`src/rtl/fp_pkg.sv`:
```
// Shared definitions for the pipelined floating-point multiplier:
// operand classes, flag bit positions and constant builders.
package fp_pkg;

    localparam int TUSER_UNF = 0;
    localparam int TUSER_OVF = 1;
    localparam int TUSER_INV = 2;

    typedef enum logic [1:0] {
        ZERO = 2'd0,
        NORM = 2'd1,
        INF  = 2'd2,
        NAN  = 2'd3
    } fp_class_t;

    function automatic int fp_bias(input int exp_w);
        return (1 << (exp_w - 1)) - 1;
    endfunction

    // Positive quiet NaN: exponent all ones, only the top fraction bit set.
    function automatic logic [63:0] fp_qnan(input int exp_w, input int man_w);
        logic [63:0] q;
        q = '0;
        for (int i = 0; i < exp_w; i++) q[man_w + i] = 1'b1;
        q[man_w - 1] = 1'b1;
        return q;
    endfunction

    // Subnormals classify as ZERO: inputs are flushed (DAZ).
    function automatic fp_class_t fp_class(input logic exp_ones, input logic exp_zero,
                                           input logic man_zero);
        if (exp_ones) return man_zero ? INF : NAN;
        if (exp_zero) return ZERO;
        return NORM;
    endfunction

endpackage

```
`src/rtl/fp_norm_round.sv`:
```
// Normalises the raw significand product and rounds it to nearest-even,
// adjusting the exponent for the normalising shift and any rounding carry.
module fp_norm_round
    import fp_pkg::*;
#(
    parameter int EXP_W = 8,
    parameter int MAN_W = 23
) (
    input  logic [2*MAN_W+1:0] prod,
    input  logic [EXP_W+1:0]   exp_in,
    output logic [MAN_W-1:0]   man,
    output logic [EXP_W+1:0]   exp_out
);

    logic             msb;
    logic [MAN_W-1:0] frac;
    logic             guard;
    logic             sticky;
    logic             round_up;
    logic [MAN_W:0]   man_r;

    always_comb begin
        msb      = prod[2*MAN_W+1];
        frac     = msb ? prod[2*MAN_W:MAN_W+1] : prod[2*MAN_W-1:MAN_W];
        guard    = msb ? prod[MAN_W] : prod[MAN_W-1];
        sticky   = msb ? (|prod[MAN_W-1:0]) : (|prod[MAN_W-2:0]);
        round_up = guard & (sticky | frac[0]);
        man_r    = {1'b0, frac} + {{MAN_W{1'b0}}, round_up};
        // A carry out leaves the low bits all zero, which is already the 1.0 mantissa.
        man      = man_r[MAN_W-1:0];
        exp_out  = exp_in + {{(EXP_W+1){1'b0}}, msb} + {{(EXP_W+1){1'b0}}, man_r[MAN_W]};
    end

endmodule

```
`src/rtl/fp_mul_pipe.sv`:
```
// Three-stage pipelined floating-point multiplier with AXI-Stream style
// valid/ready handshake, FTZ/DAZ and round-to-nearest-even.
module fp_mul_pipe
    import fp_pkg::*;
#(
    parameter  int EXP_W = 8,
    parameter  int MAN_W = 23,
    localparam int W     = 1 + EXP_W + MAN_W
) (
    input  logic         aclk,
    input  logic         aresetn,
    input  logic         aclken,
    input  logic         s_axis_tvalid,
    output logic         s_axis_tready,
    input  logic [W-1:0] s_axis_a_tdata,
    input  logic [W-1:0] s_axis_b_tdata,
    output logic         m_axis_result_tvalid,
    input  logic         m_axis_result_tready,
    output logic [W-1:0] m_axis_result_tdata,
    output logic [2:0]   m_axis_result_tuser
);

    localparam int               BIAS      = fp_bias(EXP_W);
    localparam logic [EXP_W+1:0] BIAS_X    = (EXP_W+2)'(BIAS);
    localparam logic [63:0]      QNAN_FULL = fp_qnan(EXP_W, MAN_W);
    localparam logic [W-1:0]     QNAN      = QNAN_FULL[W-1:0];

    logic advance;

    logic             sa, sb;
    logic [EXP_W-1:0] ea, eb;
    logic [MAN_W-1:0] ma, mb;
    fp_class_t        ca, cb;
    logic [2*MAN_W+1:0] prod_c;
    logic [EXP_W+1:0]   esum_c;

    logic               v1, s1;
    fp_class_t          ca1, cb1;
    logic [EXP_W+1:0]   e1;
    logic [2*MAN_W+1:0] p1;

    logic [MAN_W-1:0] man_n;
    logic [EXP_W+1:0] exp_n;

    logic             v2, s2;
    fp_class_t        ca2, cb2;
    logic [EXP_W+1:0] e2;
    logic [MAN_W-1:0] m2;

    logic         v3;
    logic         ovf, unf;
    logic [W-1:0] res_c;
    logic [2:0]   flags_c;

    assign advance              = aclken & (~v3 | m_axis_result_tready);
    assign s_axis_tready        = advance & aresetn;
    assign m_axis_result_tvalid = v3;

    // S1: unpack, classify, exponent sum, significand product
    assign {sa, ea, ma} = s_axis_a_tdata;
    assign {sb, eb, mb} = s_axis_b_tdata;
    assign ca     = fp_class(&ea, ~|ea, ~|ma);
    assign cb     = fp_class(&eb, ~|eb, ~|mb);
    assign prod_c = {{(MAN_W+1){1'b0}}, 1'b1, ma} * {{(MAN_W+1){1'b0}}, 1'b1, mb};
    assign esum_c = {2'b00, ea} + {2'b00, eb} - BIAS_X;

    fp_norm_round #(
        .EXP_W(EXP_W),
        .MAN_W(MAN_W)
    ) u_norm_round (
        .prod   (p1),
        .exp_in (e1),
        .man    (man_n),
        .exp_out(exp_n)
    );

    // S3: the exponent is signed, so overflow/underflow decode reads its sign bit.
    assign ovf = ~e2[EXP_W+1] & (e2[EXP_W] | (&e2[EXP_W-1:0]));
    assign unf = e2[EXP_W+1] | ~|e2;

    always_comb begin
        res_c   = {s2, e2[EXP_W-1:0], m2};
        flags_c = '0;
        if (ca2 == NAN || cb2 == NAN) begin
            res_c = QNAN;
        end else if ((ca2 == ZERO && cb2 == INF) || (ca2 == INF && cb2 == ZERO)) begin
            res_c              = QNAN;
            flags_c[TUSER_INV] = 1'b1;
        end else if (ca2 == INF || cb2 == INF) begin
            res_c = {s2, {EXP_W{1'b1}}, {MAN_W{1'b0}}};
        end else if (ca2 == ZERO || cb2 == ZERO) begin
            res_c = {s2, {(W-1){1'b0}}};
        end else if (ovf) begin
            res_c              = {s2, {EXP_W{1'b1}}, {MAN_W{1'b0}}};
            flags_c[TUSER_OVF] = 1'b1;
        end else if (unf) begin
            res_c              = {s2, {(W-1){1'b0}}};
            flags_c[TUSER_UNF] = 1'b1;
        end
    end

    always_ff @(posedge aclk or negedge aresetn) begin
        if (!aresetn) begin
            v1                  <= 1'b0;
            s1                  <= 1'b0;
            ca1                 <= ZERO;
            cb1                 <= ZERO;
            e1                  <= '0;
            p1                  <= '0;
            v2                  <= 1'b0;
            s2                  <= 1'b0;
            ca2                 <= ZERO;
            cb2                 <= ZERO;
            e2                  <= '0;
            m2                  <= '0;
            v3                  <= 1'b0;
            m_axis_result_tdata <= '0;
            m_axis_result_tuser <= '0;
        end else if (advance) begin
            v1 <= s_axis_tvalid;
            if (s_axis_tvalid) begin
                s1  <= sa ^ sb;
                ca1 <= ca;
                cb1 <= cb;
                e1  <= esum_c;
                p1  <= prod_c;
            end
            v2 <= v1;
            if (v1) begin
                s2  <= s1;
                ca2 <= ca1;
                cb2 <= cb1;
                e2  <= exp_n;
                m2  <= man_n;
            end
            v3 <= v2;
            if (v2) begin
                m_axis_result_tdata <= res_c;
                m_axis_result_tuser <= flags_c;
            end
        end
    end

endmodule

```
`config.mk`:
```
export PLATFORM = asap7
export DESIGN_NAME = fp_mul_pipe
export DESIGN_NICKNAME = d
export VERILOG_FILES = /design/src/rtl/fp_pkg.sv /design/src/rtl/fp_norm_round.sv /design/src/rtl/fp_mul_pipe.sv
export SDC_FILE = /design/constraint.sdc
export NUM_CORES = 2
export LEC_CHECK = 0
export BUFFER_PORTS_ARGS = -buffer_cell BUFx2_ASAP7_75t_R
export CAP_MARGIN = 20
export CORE_MARGIN = 2.5
export CORE_UTILIZATION = 45
export CORNER = BC
export DETAILED_ROUTE_END_ITERATION = 10
export PLACE_DENSITY = 0.66
export SYNTH_ARGS = -nofsm -noshare
export SYNTH_HDL_FRONTEND = slang
export SYNTH_SLANG_ARGS = --single-unit
```
`constraint.sdc`:
```
# times in ps, capacitances in fF
create_clock -name aclk -period 730 [get_ports aclk]
set_input_delay 36.5 -clock aclk [delete_from_list [all_inputs] [get_ports aclk]]
set_output_delay 36.5 -clock aclk [all_outputs]
set_load 10 [all_outputs]
```
## After elaboration in Yosys (flattened, before gate mapping)

Index checks and enable logic that the tools add are counted.

- ROM bits: 0
- Memories kept: 0
- Latch bits: 0
- Bits in writable memories: 0
- Bits of input ports: 69
- Logic and storage cells: 91
- Register bits after elaboration: 139
- Output and inout bits: 37

- Shift-type cells: 0
- Divide/modulo/power cells: 0
- Magnitude comparators: 0
- $add $sub $neg: 5
- Multipliers: 1
- Equal/unequal tests: 4
- Bitwise logic cells: 11
- Reductions and logical operators: 22
- Mux-type cells: 33

Operators with widths:

| cell | count |
|---|---|
| $mux W31 | 4 |
| $reduce_or A23 Y1 | 3 |
| $mux W32 | 2 |
| $mul A24 B24 Y48 | 1 |
| $add A23 B1 Y24 | 1 |
| $reduce_and A8 Y1 | 3 |
| $mux W23 | 1 |
| $mux W2 | 11 |
| $reduce_or A22 Y1 | 1 |
| $add A10 B1 Y10 | 2 |
| $reduce_or A8 Y1 | 2 |
| $mux W1 | 14 |
| $reduce_or A10 Y1 | 1 |
| $sub A9 B7 Y10 const B | 1 |
| $add A8 B8 Y9 | 1 |
| $eq A2 B2 Y1 const B | 4 |
| $reduce_and A2 Y1 | 3 |
| $and A1 B1 Y1 | 4 |
| $logic_not A2 Y1 | 2 |
| $logic_or A1 B1 Y1 | 4 |
| $or A1 B1 Y1 | 4 |
| $mux W3 | 1 |
| $logic_and A1 B1 Y1 | 2 |
| $not A1 Y1 | 2 |
| 2 further kinds | 2 |

## Longest topological paths before layout

- Depth in word-level cells: 9
- Gate-level depth with buffers: 28
- Gate-level depth less buffers: 25

## Modules after synthesis

From an unflattened synthesis, not the netlist that was laid out.

- Cells, all modules: 3,292
- Area, all modules: 374.225 µm²

Modules (own cells, without submodules):

| module | cells an instance | instances | area each (µm²) | sequential area each (µm²) |
|---|---|---|---|---|
| fp_mul_pipe | 3,143 | 1 | 358.304 | 52.692 |
| fp_norm_round | 149 | 1 | 15.921 | 0.000 |

## Least setup slack after synthesis

Ideal clock, no wire load.

- Path kind: input port to flip-flop
- From: input port s_axis_a_tdata[22]
- To: register p1[46]
- Buffers on the path: 4
- Library setup time: 15.3 ps
- Path slack: -11.0 ps
- Data required time: 714.7 ps
- Stages: 26
- Data arrival time: 725.6 ps
- Path through: BUFx6f BUFx2 BUFx2 BUFx2 AND2x2 FAx1 FAx1 INVx1 FAx1 FAx1 INVx1 FAx1 INVx1 FAx1 INVx1 FAx1 XNOR2x2 OR4x1 OR4x1 NAND2x1 AO211x2 NAND2x1 OA21x2 OR4x1 AND3x1 AOI211x1

- Longest elaborated chain between the ends: 1

RTL lines:

| item | RTL line | text |
|---|---|---|
| from (decl) | fp_mul_pipe.sv:15 | `input logic [W-1:0] s_axis_a_tdata,` |
| $mul A24 B24 Y48 | fp_mul_pipe.sv:64 | `assign prod_c = {{(MAN_W+1){1'b0}}, 1'b1, ma} * {{(MAN_W+1){1'b0}}, 1'b1, mb};` |
| to (signal assigned) | fp_mul_pipe.sv:126 | `p1 <= prod_c;` |
| to (decl) | fp_mul_pipe.sv:40 | `logic [2*MAN_W+1:0] p1;` |

No other way between the ends.
A chain may end at the register's enable or synchronous reset.

## Worst setup path after layout

- From: input port s_axis_a_tdata[6]
- To: register p1[41]

Same word-level chain as after synthesis.

==> impl_metrics.xml <==
<?xml version="1.0" encoding="UTF-8"?>
<metrics>
  <group name="synthesis">
    <metric name="yosysUniqueCellTypes" unit="">46</metric>
    <metric name="syn_area_per_cell" unit="um^2">0.114</metric>
    <metric name="netlist_area" unit="um^2">367</metric>
    <metric name="postSynth.asyncResetShare" unit="%">100</metric>
    <metric name="yosys_register_bits" unit="">139</metric>
    <metric name="portion_of_the_post_synthesis_area_used_by_sequential_elements" unit="%">14.3</metric>
    <metric name="synthesis.instances" unit="">3220</metric>
    <metric name="synth_flop_cell" unit="">DFFASRHQNx1_ASAP7_75t_R</metric>
    <metric name="ys_warns" unit="">1</metric>
  </group>
  <group name="die">
    <metric name="fp.dieH" unit="um">33.6</metric>
    <metric name="io-pin-count" unit="">106</metric>
    <metric name="initial_utilization" unit="%">45.5</metric>
    <metric name="core" unit="um^2">808</metric>
    <metric name="die_width" unit="um">33.6</metric>
    <metric name="floorplan_die_area" unit="um^2">1130</metric>
    <metric name="num_rows" unit="">105</metric>
  </group>
  <group name="worst_setup_path">
    <metric name="cp_max_fo" unit="">18</metric>
    <metric name="crit_path_frequent_cell" unit="">FAx1_ASAP7_75t_R</metric>
    <metric name="worstPathRequired" unit="ps">780</metric>
    <metric name="critical_path_buf_inv_count" unit="">6</metric>
    <metric name="critical_path.startpoint_type" unit="">primary input</metric>
    <metric name="timing.reg2reg.setup_slack" unit="ps">248</metric>
    <metric name="worst_r2r_path_depth" unit="">16</metric>
    <metric name="regToRegEndpoint" unit="">e2[9]</metric>
    <metric name="worst-setup-path-type" unit="">primary input to register</metric>
    <metric name="worst_ep_arrival_time" unit="ps">706</metric>
    <metric name="cp-end-kind" unit="">register</metric>
    <metric name="max_stage_delay" unit="ps">68</metric>
    <metric name="worstReg2RegStart" unit="">p1[47]</metric>
    <metric name="standard_cell_with_the_maximum_stage_delay_on_the_critical_path" unit="">FAx1_ASAP7_75t_R</metric>
    <metric name="critical_path.top_delay_family" unit="">adder cells</metric>
  </group>
  <group name="cells_and_area">
    <metric name="layout-drive-gt1-share" unit="%">36.2</metric>
    <metric name="syn_to_final_growth" unit="%">6.46</metric>
    <metric name="area.sequential" unit="um^2">52.7</metric>
    <metric name="antennaDiodeCount" unit="">0</metric>
    <metric name="num-nets-final" unit="">3942</metric>
    <metric name="layoutNonFillerInstCount" unit="">3671</metric>
    <metric name="multi_input_gate_area_in_the_final_layout" unit="um^2">266</metric>
    <metric name="final_area" unit="um^2">391</metric>
    <metric name="fill_cells" unit="">4387</metric>
  </group>
  <group name="drt">
    <metric name="initialDrtViolationCount" unit="">540</metric>
    <metric name="detail_route.wirelength.m2" unit="mm">2.80</metric>
    <metric name="drc" unit="">0</metric>
    <metric name="detailroute.wirelength.m4" unit="um">766</metric>
    <metric name="post_drt_via_cell_ratio" unit="">6.60</metric>
    <metric name="via_count" unit="">24230</metric>
    <metric name="highest_signal_layer" unit="">M5</metric>
    <metric name="dr.pass1.iters" unit="">4</metric>
    <metric name="wire_per_inst" unit="um">1.99</metric>
    <metric name="m3WireLength" unit="mm">3.61</metric>
    <metric name="drt_wl_total" unit="mm">7.32</metric>
    <metric name="detail-route-antenna-nets" unit="">0</metric>
  </group>
  <group name="global_route">
    <metric name="overflow" unit="">0</metric>
    <metric name="grt_first_pass_wirelength" unit="mm">12.1</metric>
    <metric name="pin_count_of_the_biggest_net_entering_global_routing" unit="">50</metric>
    <metric name="grt_util_all_layers" unit="%">8.11</metric>
    <metric name="number_of_global_route_vias_before_repair" unit="">23273</metric>
  </group>
  <group name="min_path">
    <metric name="hp-start" unit="">m_axis_result_tready</metric>
    <metric name="hp-class" unit="">primary input to register</metric>
    <metric name="worst_hold_path.num_cells" unit="">3</metric>
    <metric name="worst_hold_path.endpoint" unit="">v2</metric>
  </group>
  <group name="placed_design">
    <metric name="finalWeightedCongestion" unit="">0.581</metric>
    <metric name="placedCellCount" unit="">3634</metric>
    <metric name="postPlaceCellArea" unit="um^2">383</metric>
    <metric name="detailedPlacementHpwl" unit="mm">6.25</metric>
    <metric name="placement.io_buffers" unit="">105</metric>
  </group>
  <group name="timing">
    <metric name="timing.final.hold_violations" unit="">0</metric>
    <metric name="rsz_0062_raised_after_global_routing" unit="">false</metric>
    <metric name="relSlewSlack" unit="%">43.2</metric>
    <metric name="finalWorstPathRequiredPeriod" unit="ps">655</metric>
    <metric name="achievable-frequency" unit="GHz">1.53</metric>
    <metric name="setup_viol" unit="">0</metric>
    <metric name="finClkSkew" unit="ps">5.27</metric>
    <metric name="worst-slew-pin-transition" unit="ps">182</metric>
    <metric name="totalNegativeSetupSlack" unit="ps">0</metric>
    <metric name="drv_slew" unit="">0</metric>
    <metric name="fin_crit_sh" unit="%">89.8</metric>
  </group>
  <group name="clock_network">
    <metric name="maximum_level_of_the_cts_h_tree" unit="">4</metric>
    <metric name="cts_tree" unit="">done</metric>
    <metric name="clock-sinks" unit="">139</metric>
    <metric name="clock_path_buffers" unit="">2</metric>
    <metric name="cts-buffers-inserted" unit="">17</metric>
    <metric name="clk_root_buffer_cell" unit="">BUFx8_ASAP7_75t_R</metric>
    <metric name="clk-insertion-delay-late" unit="ps">61</metric>
    <metric name="post_cts.repair.setup_buffers" unit="">0</metric>
    <metric name="clock_transition_at_path_regs" unit="ps">10</metric>
  </group>
  <group name="outcome">
    <metric name="outcome" unit="">completed</metric>
  </group>
  <group name="flow_run">
    <metric name="maxCapViolCount" unit="">0</metric>
  </group>
</metrics>
==> synthesized netlist by cell type (all sizes together) (4+ instances only) <==
cell       count  share of area, %
AOI22          8              0.32
AOI21         28              0.89
OAI22         25              0.99
OA211         15              0.48
AOI211         8              0.38
AND5           5              0.21
FA           478                27
XOR2          90               3.9
DFFASRHQN    139                14
OA21          95               2.6
OR2           54               1.3
OR3           48               1.1
AND4          11              0.31
MAJ           44               1.6
AND3          50               1.2
OA22           8              0.32
XNOR2        154               6.8
INV          855                10
AO221          4              0.16
NOR2          73               1.7
BUF          160               3.2
OAI21         25              0.79
AND2         560                13
NAND2        132               3.2
AO21          96               2.3
OR4           28              0.78
OR5           12              0.38
==> flip-flops by register name (all words and copies together), names as in the netlist <==
register / cells
s2: 1
m_axis_result_tvalid: 1
e2: 10
ca2: 2
v2: 1
v1: 1
cb1: 2
m_axis_result_tdata: 32
p1: 48
ca1: 2
s1: 1
cb2: 2
e1: 10
m2: 23
m_axis_result_tuser: 3
==> cell families after synthesis <==
kind of cell	Yosys count	share of synthesized area, %
buffers and inverters	1015	13.4
adder cells (fa/ha/maj)	522	28.1
other	1	0.0119
XOR/XNOR	244	10.7
AO/OA/AOI/OAI	322	9.70
flip-flops	139	14.3
AND/OR/NAND/NOR	977	23.7
==> metrics by stage <==
stage / hold WS [ps] / util, % / setup slack [ps]
floorplan: 19.6 / - / 5.06
global placement: 38.3 / 47.4 / 24.9
detailed placement: 38.7 / 47.4 / 18.7
CTS: 0.200 / 48.3 / 77.3
global route: 2.41 / 48.4 / 46.6
finish: 3.81 / 48.4 / 74.6
==> worst register-to-register path: stages (launching register included) <==
cell                     delay [ps]
DFFASRHQNx1_ASAP7_75t_R          38
BUFx3_ASAP7_75t_R                33
INVx1_ASAP7_75t_R                54
AOI211x1_ASAP7_75t_R             23
AND5x2_ASAP7_75t_R               35
AND3x2_ASAP7_75t_R               30
NAND2x2_ASAP7_75t_R              14
OR3x1_ASAP7_75t_R                33
NOR2x1_ASAP7_75t_R               19
FAx1_ASAP7_75t_R                 27
OR3x1_ASAP7_75t_R                30
OR2x2_ASAP7_75t_R                24
OR3x1_ASAP7_75t_R                31
OR3x1_ASAP7_75t_R                30
OAI21x1_ASAP7_75t_R              11
AND3x1_ASAP7_75t_R               20
AO21x1_ASAP7_75t_R               12
==> final cells by class <==
class	instances	share of cell area, %
inverters	855	9.56
clock buffers	18	1.42
well taps	263	1.96
tie cells	139	1.55
flip-flops and latches	139	13.5
repair buffers	178	3.71
clock inverters	14	0.447
multi-input cells	2065	67.9
==> metal layers <==
layer	vias up	track usage, %
M7	-	0
M2	14143	20.2
M3	1387	16.3
M4	97	1.65
M5	0	1.17
M6	0	0
M1	8603	-
==> cell usage in the layout, fill, tap and decap left out, types with 28 or more instances in the layout <==
| cell | netlist | routed |
|---|---|---|
| AND2x2_ASAP7_75t_R | 558 | 558 |
| AND3x1_ASAP7_75t_R | 48 | 48 |
| AO21x1_ASAP7_75t_R | 95 | 95 |
| AOI21x1_ASAP7_75t_R | 28 | 28 |
| BUFx2_ASAP7_75t_R | 157 | 108 |
| BUFx3_ASAP7_75t_R | 1 | 64 |
| DFFASRHQNx1_ASAP7_75t_R | 139 | 139 |
| FAx1_ASAP7_75t_R | 478 | 478 |
| INVx1_ASAP7_75t_R | 855 | 855 |
| MAJx2_ASAP7_75t_R | 44 | 44 |
| NAND2x1_ASAP7_75t_R | 131 | 130 |
| NOR2x1_ASAP7_75t_R | 73 | 73 |
| OA21x2_ASAP7_75t_R | 95 | 95 |
| OR2x2_ASAP7_75t_R | 54 | 54 |
| OR3x1_ASAP7_75t_R | 48 | 48 |
| OR4x1_ASAP7_75t_R | 28 | 28 |
| TIEHIx1_ASAP7_75t_R | 1 | 139 |
| XNOR2x2_ASAP7_75t_R | 147 | 147 |
| XOR2x2_ASAP7_75t_R | 88 | 88 |
==> worst max-delay path by stage <==
stage	from	to	slack, ps	depth (start not counted)
global route	s_axis_b_tdata[3]	p1[46]	47	23
CTS	s_axis_a_tdata[6]	p1[41]	77	27
detailed placement	s_axis_a_tdata[6]	p1[41]	19	27
global placement	s_axis_a_tdata[6]	p1[41]	25	27
finish	s_axis_a_tdata[6]	p1[41]	75	27
floorplan	s_axis_a_tdata[22]	p1[46]	5	26
==> what timing repair did <==
action | CTS | global route
endpoints found under the hold margin | 47 | 3
hold buffers | 3 | 1
setup endpoints to repair | 0 | 0
gates resized for setup | 0 | 0
Power is not shown: default switching activity piles up to over one toggle a cycle in this logic, so the estimate is an artifact.
